==> config.mk <==
export PLATFORM = ihp-sg13g2
export DESIGN_NAME = mipi_packet_deframer
export DESIGN_NICKNAME = d
export VERILOG_FILES = /design/src/rtl/mipi_packet_deframer.sv
export SDC_FILE = /design/constraint.sdc
export NUM_CORES = 2
export LEC_CHECK = 0
export ABC_AREA = 1
export BUFFER_PORTS_ARGS = -buffer_cell sg13g2_buf_2
export CORE_MARGIN = 25
export CORE_UTILIZATION = 31
export DETAILED_ROUTE_END_ITERATION = 12
export GPL_ROUTABILITY_DRIVEN = 0
export PLACE_DENSITY_LB_ADDON = 0.25
export RECOVER_POWER = 25
export SKIP_LAST_GASP = 1
export SYNTH_ARGS = -nofsm -noshare
export SYNTH_HDL_FRONTEND = slang
export SYNTH_SLANG_ARGS = --single-unit
==> constraint.sdc <==
create_clock -name rx_pixel_clk -period 14.1 [get_ports rx_pixel_clk]
set_input_delay 1.41 -clock rx_pixel_clk [delete_from_list [all_inputs] [get_ports rx_pixel_clk]]
set_output_delay 1.41 -clock rx_pixel_clk [all_outputs]
set_load 0.01 [all_outputs]
==> src/rtl/mipi_packet_deframer.sv <==
// mipi_packet_deframer
// Frames SOF/ID, header and payload beats arriving from the MIPI RX IP on
// rx_pixel_clk. Each good payload is delivered right-aligned and half-swapped,
// with a one-cycle data_valid strobe. Length and stall-timeout errors are
// flagged with one-cycle strobes.
// Optional trailing checksum beat: define DEFRAMER_CSUM_EN.
module mipi_packet_deframer #(
    parameter int          MAX_BYTES = 48,
    parameter logic [23:0] SOF       = 24'hEAFF99,
    parameter int          TIMEOUT   = 1024
) (
    input  logic                   rx_pixel_clk,
    input  logic                   rst_n,
    input  logic [47:0]            packet,
    input  logic                   my_mipi_rx_VALID,
    output logic [MAX_BYTES*8-1:0] data,
    output logic [31:0]            data_len,
    output logic [7:0]             dtype,
    output logic [23:0]            pkt_id,
    output logic [7:0]             phl_id,
    output logic                   data_valid,
    output logic                   err_len,
    output logic                   err_csum,
    output logic                   err_timeout,
    output logic                   busy
);

    localparam int MAX_BEATS = MAX_BYTES / 6;
    localparam int DW        = MAX_BYTES * 8;
    localparam int CW        = $clog2(MAX_BEATS + 1);
    localparam int TW        = $clog2(TIMEOUT);    // timer only ever holds 0..TIMEOUT-1

`ifdef DEFRAMER_CSUM_EN
    typedef enum logic [1:0] {IDLE, HDR, PAY, CSUM} state_t;
`else
    typedef enum logic [1:0] {IDLE, HDR, PAY} state_t;
`endif

    state_t        state;
    logic [23:0]   id_q;
    logic [7:0]    dtype_q;
    logic [31:0]   dlen_q;
    logic [7:0]    phl_q;
    logic [CW-1:0] n_q;
    logic [CW-1:0] cnt_q;
    logic [DW-1:0] shreg;
    logic [TW-1:0] timer;
`ifdef DEFRAMER_CSUM_EN
    logic [47:0]   csum_q;
`endif

    logic [31:0]   hdr_dlen;
    logic          len_bad;
    logic [CW-1:0] n_calc;
    logic [CW-1:0] cnt_next;
    logic          last_beat;
    logic [DW-1:0] shreg_next;

    // Header decode, beat target and the next shift-register value.
    always_comb begin
        hdr_dlen   = packet[39:8];
        len_bad    = (hdr_dlen == 32'd0) || (hdr_dlen > 32'(MAX_BYTES));
        n_calc     = CW'((hdr_dlen + 32'd5) / 32'd6);
        cnt_next   = cnt_q + CW'(1);
        last_beat  = (cnt_next == n_q);
        shreg_next = (shreg << 48) | DW'({packet[23:0], packet[47:24]});
    end

    assign busy = (state != IDLE);

`ifndef DEFRAMER_CSUM_EN
    assign err_csum = 1'b0;
`endif

    // Framing FSM with stall timer; all outputs registered.
    always_ff @(posedge rx_pixel_clk or negedge rst_n) begin
        if (!rst_n) begin
            state       <= IDLE;
            id_q        <= '0;
            dtype_q     <= '0;
            dlen_q      <= '0;
            phl_q       <= '0;
            n_q         <= '0;
            cnt_q       <= '0;
            shreg       <= '0;
            timer       <= '0;
            data        <= '0;
            data_len    <= '0;
            dtype       <= '0;
            pkt_id      <= '0;
            phl_id      <= '0;
            data_valid  <= 1'b0;
            err_len     <= 1'b0;
            err_timeout <= 1'b0;
`ifdef DEFRAMER_CSUM_EN
            csum_q      <= '0;
            err_csum    <= 1'b0;
`endif
        end else begin
            data_valid  <= 1'b0;
            err_len     <= 1'b0;
            err_timeout <= 1'b0;
`ifdef DEFRAMER_CSUM_EN
            err_csum    <= 1'b0;
`endif
            if (state == IDLE) begin
                timer <= '0;
                if (my_mipi_rx_VALID && (packet[47:24] == SOF)) begin
                    id_q  <= packet[23:0];
                    state <= HDR;
                end
            end else if (my_mipi_rx_VALID) begin
                timer <= '0;
                case (state)
                    HDR: begin
                        dtype_q <= packet[47:40];
                        dlen_q  <= hdr_dlen;
                        phl_q   <= packet[7:0];
                        if (len_bad) begin
                            err_len <= 1'b1;
                            state   <= IDLE;
                        end else begin
                            n_q    <= n_calc;
                            cnt_q  <= '0;
                            shreg  <= '0;
`ifdef DEFRAMER_CSUM_EN
                            csum_q <= '0;
`endif
                            state  <= PAY;
                        end
                    end
                    PAY: begin
                        shreg <= shreg_next;
                        cnt_q <= cnt_next;
`ifdef DEFRAMER_CSUM_EN
                        csum_q <= csum_q ^ packet;
                        if (last_beat) state <= CSUM;
`else
                        if (last_beat) begin
                            data       <= shreg_next;
                            data_len   <= dlen_q;
                            dtype      <= dtype_q;
                            pkt_id     <= id_q;
                            phl_id     <= phl_q;
                            data_valid <= 1'b1;
                            state      <= IDLE;
                        end
`endif
                    end
`ifdef DEFRAMER_CSUM_EN
                    CSUM: begin
                        if (packet == csum_q) begin
                            data       <= shreg;
                            data_len   <= dlen_q;
                            dtype      <= dtype_q;
                            pkt_id     <= id_q;
                            phl_id     <= phl_q;
                            data_valid <= 1'b1;
                        end else begin
                            err_csum   <= 1'b1;
                        end
                        state <= IDLE;
                    end
`endif
                    default: state <= IDLE;
                endcase
            end else if (timer == TW'(TIMEOUT - 1)) begin
                err_timeout <= 1'b1;
                timer       <= '0;
                state       <= IDLE;
            end else begin
                timer <= timer + TW'(1);
            end
        end
    end

endmodule

==> impl_metrics.tcl <==
set metrics [dict create \
    critPathKind "input port to register" \
    well_tap_count 0 \
    drc 0 \
    outcome "finished with violations" \
    crit_slowest_cell "nand4_1" \
    cts.repair.resized 0 \
    core-area_mm2 0.214 \
    critPathBufInv 2 \
    routed_via_density 6.00 \
    min_period_over_period_pct 59.6 \
    cts_setup_buffers 0 \
    layout_commonest_cell "dfrbpq_1" \
    power.density_mw_per_mm2 98.3 \
    clock_path_buffers 3 \
    die_x_um 514 \
    synth.distinct_cells 32 \
    yosysSeqAreaShare_pct 65.2 \
    critPathMaxFanout 5 \
    routed_wl_mm 149 \
    cp.required_ps 14340 \
    syn-cell-area_mm2 0.0666 \
    vias 26782 \
    syn-num-nets 3674 \
    ant_nets 0 \
    h-tree-depth 4 \
    critPathMaxStageDelay_ps 310 \
    grt_pass1_vias 28661 \
    synthCells 3623 \
    rsz0062_at_grt "no" \
    final_cell_mix "dfrbpq_1 (887), buf_1 (842), nor2_1 (473)" \
    numPortBuffers 510 \
    layout-drive-gt1-share_pct 8.28 \
    grt_busiest_layer "Metal2" \
    hold-worst-slack_ps 266 \
    grt_use_metal2_pct 15.7 \
    drt_iter0_drc 1078 \
    drv_fanout 1 \
    tightest_slew_ps 506 \
    hold_viol 0 \
    ys_warn_count 1 \
    io_pins 512 \
    start_util_pct 31.2 \
    avgSynthCellArea_um2 18.4 \
    clk_latency_ps 370 \
    hold_class "register to register" \
    clkTransAtPathRegs_ps 30 \
    cts_tree "done" \
    p_leak_nw 8910 \
    cts_root_buffer "buf_16" \
    cp-start-kind "input port" \
    arrival_ps 8650 \
    grt_pass1_wl_mm 219 \
    synth.ff_latch_count 887 \
    fin_crit_ps 8410 \
    n_antenna_cell 0 \
    grt.overflow.total 0 \
    worst_setup_path_end_kind "register" \
    std_cell_rows 122 \
    finClkSkew_ps 8.35 \
    metal3_usage_pct 13.1 \
    fillCellCount 13460 \
    setup_viol 0 \
    dr.pass1.iters 5 \
    nNetsFinal 4518 \
    maxSlewHeadroom_pct 79.8 \
    cts_sinks 887 \
    antenna_found_initial 0 \
    slew_violations 0 \
    fmax_ghz 0.119 \
    fin_setup_tns_ps 0 \
    crit_family "simple AND/OR/NAND/NOR gates" \
    area_growth_pct 16.4 \
    holdBufCountCts 0 \
    drv_cap 0 \
    die_area_mm2 0.264 \
    ir_drop_mv 1.08 \
    die_h_um 514 \
    dp.final_hpwl_mm 120 \
    wl_per_cell_um 33.4 \
    track_usage_pct 7.16 \
    violations "max-fanout violations" \
    use_metal4_pct 0.0327 \
    cp_common_cell "nand2_2" \
    grt_max_degree 17 \
    cts-buffers-inserted 128 \
]
## path summary, 6_finish.rpt
kind                             endpoint  slack (ps)  startpoint  depth (start not counted)
worst max-delay path               n_q[0]        5690   packet[9]                         66
worst min-delay path             timer[0]         270    timer[0]                          1
worst max register to register  data[345]       10590    cnt_q[0]                         18
worst min register to register   timer[0]         270    timer[0]                          1
max in group asynchronous       data[197]       10250       rst_n                         11
min in group asynchronous        data[37]        1370       rst_n                          1
## final cells by class
| type | count | area [um2] | area share [%] |
|---|---|---|---|
| clock buffer | 129 | 5850 | 7.55 |
| clock inverter | 1 | 5.44 | 0.00702 |
| inverter | 440 | 2470 | 3.18 |
| multi-input combinational | 2035 | 18500 | 23.8 |
| sequential | 887 | 43500 | 56.0 |
| tie | 1 | 7.26 | 0.00936 |
| timing repair buffer | 974 | 7310 | 9.42 |
## stage by stage
stage / setup WS (ps) / total power, mW / cell area, um2 / std cells / utilization [%]
global placement: 5770 / 5.70 / 72400 / 4337 / 33.9
detailed placement: 5420 / 5.71 / 72400 / 4337 / 33.9
CTS: 5860 / 7.78 / 78200 / 4467 / 36.6
global route: 4950 / 7.94 / 77500 / 4467 / 36.3
finish: 5690 / 7.62 / 77500 / 4467 / 36.3
floorplan: 6930 / 5.02 / 66600 / 3623 / -
## worst reg2reg max path: cells and delay by family, from the launching register on
| family | cells | stage delay [ps] |
|---|---|---|
| xor+xnor | 1 | 110 |
| compound gates | 2 | 150 |
| flops | 1 | 250 |
| simple gates | 5 | 810 |
| buf+inv | 10 | 2080 |
## report_power, final
part / internal (mW) / switching (mW)
Combinational: 0.391 / 0.613
Clock: 1.33 / 0.729
Sequential: 4.30 / 0.250
## logic make-up (layout without fill, tap and decap cells)
| kind of cell | Yosys count | in the layout | share of synthesized area, % |
|---|---|---|---|
| other | 1 | 1 | 0.0109 |
| AOI/OAI and AO/OA | 824 | 824 | 11.2 |
| DFF | 887 | 887 | 65.2 |
| and+or+nand+nor | 1116 | 1116 | 14.0 |
| buffers and inverters | 700 | 1544 | 7.10 |
| muxes | 73 | 73 | 1.99 |
| xor gates and xnor gates | 22 | 22 | 0.479 |
## Yosys cell counts (all sizes together)
cell	n	area, um2
dfrbpq	887	43500
nor2	477	3480
a21oi	449	4090
inv	440	2470
nand3	396	3590
o21ai	372	3370
buf	260	2260
nand2	183	1580
mux2	73	1320
nor3	24	269
xnor2	20	290
nand4	11	120
nor2b	7	78.0
nor4	6	65.3
and2	5	45.4
nand3b	4	50.8
a22oi	3	32.5
nand2b	3	38.1
xor2	2	29.0
tielo	1	7.26
## registers in the layout, indices dropped and copies added, names as in the netlist, 8 cells and up
register and cells:
dtype_q 8, shreg 336, phl_q 8, dtype 8, data_len 32, phl_id 8
id_q 24, pkt_id 24, data 384, dlen_q 32, timer 10
## layer usage
layer,vias up,wire (um)
Metal5,-,0
Metal4,0,1120
Metal3,194,74900
Metal2,12302,73000
Metal1,14286,-
No activity file was read; power rests on OpenSTA's default activity.
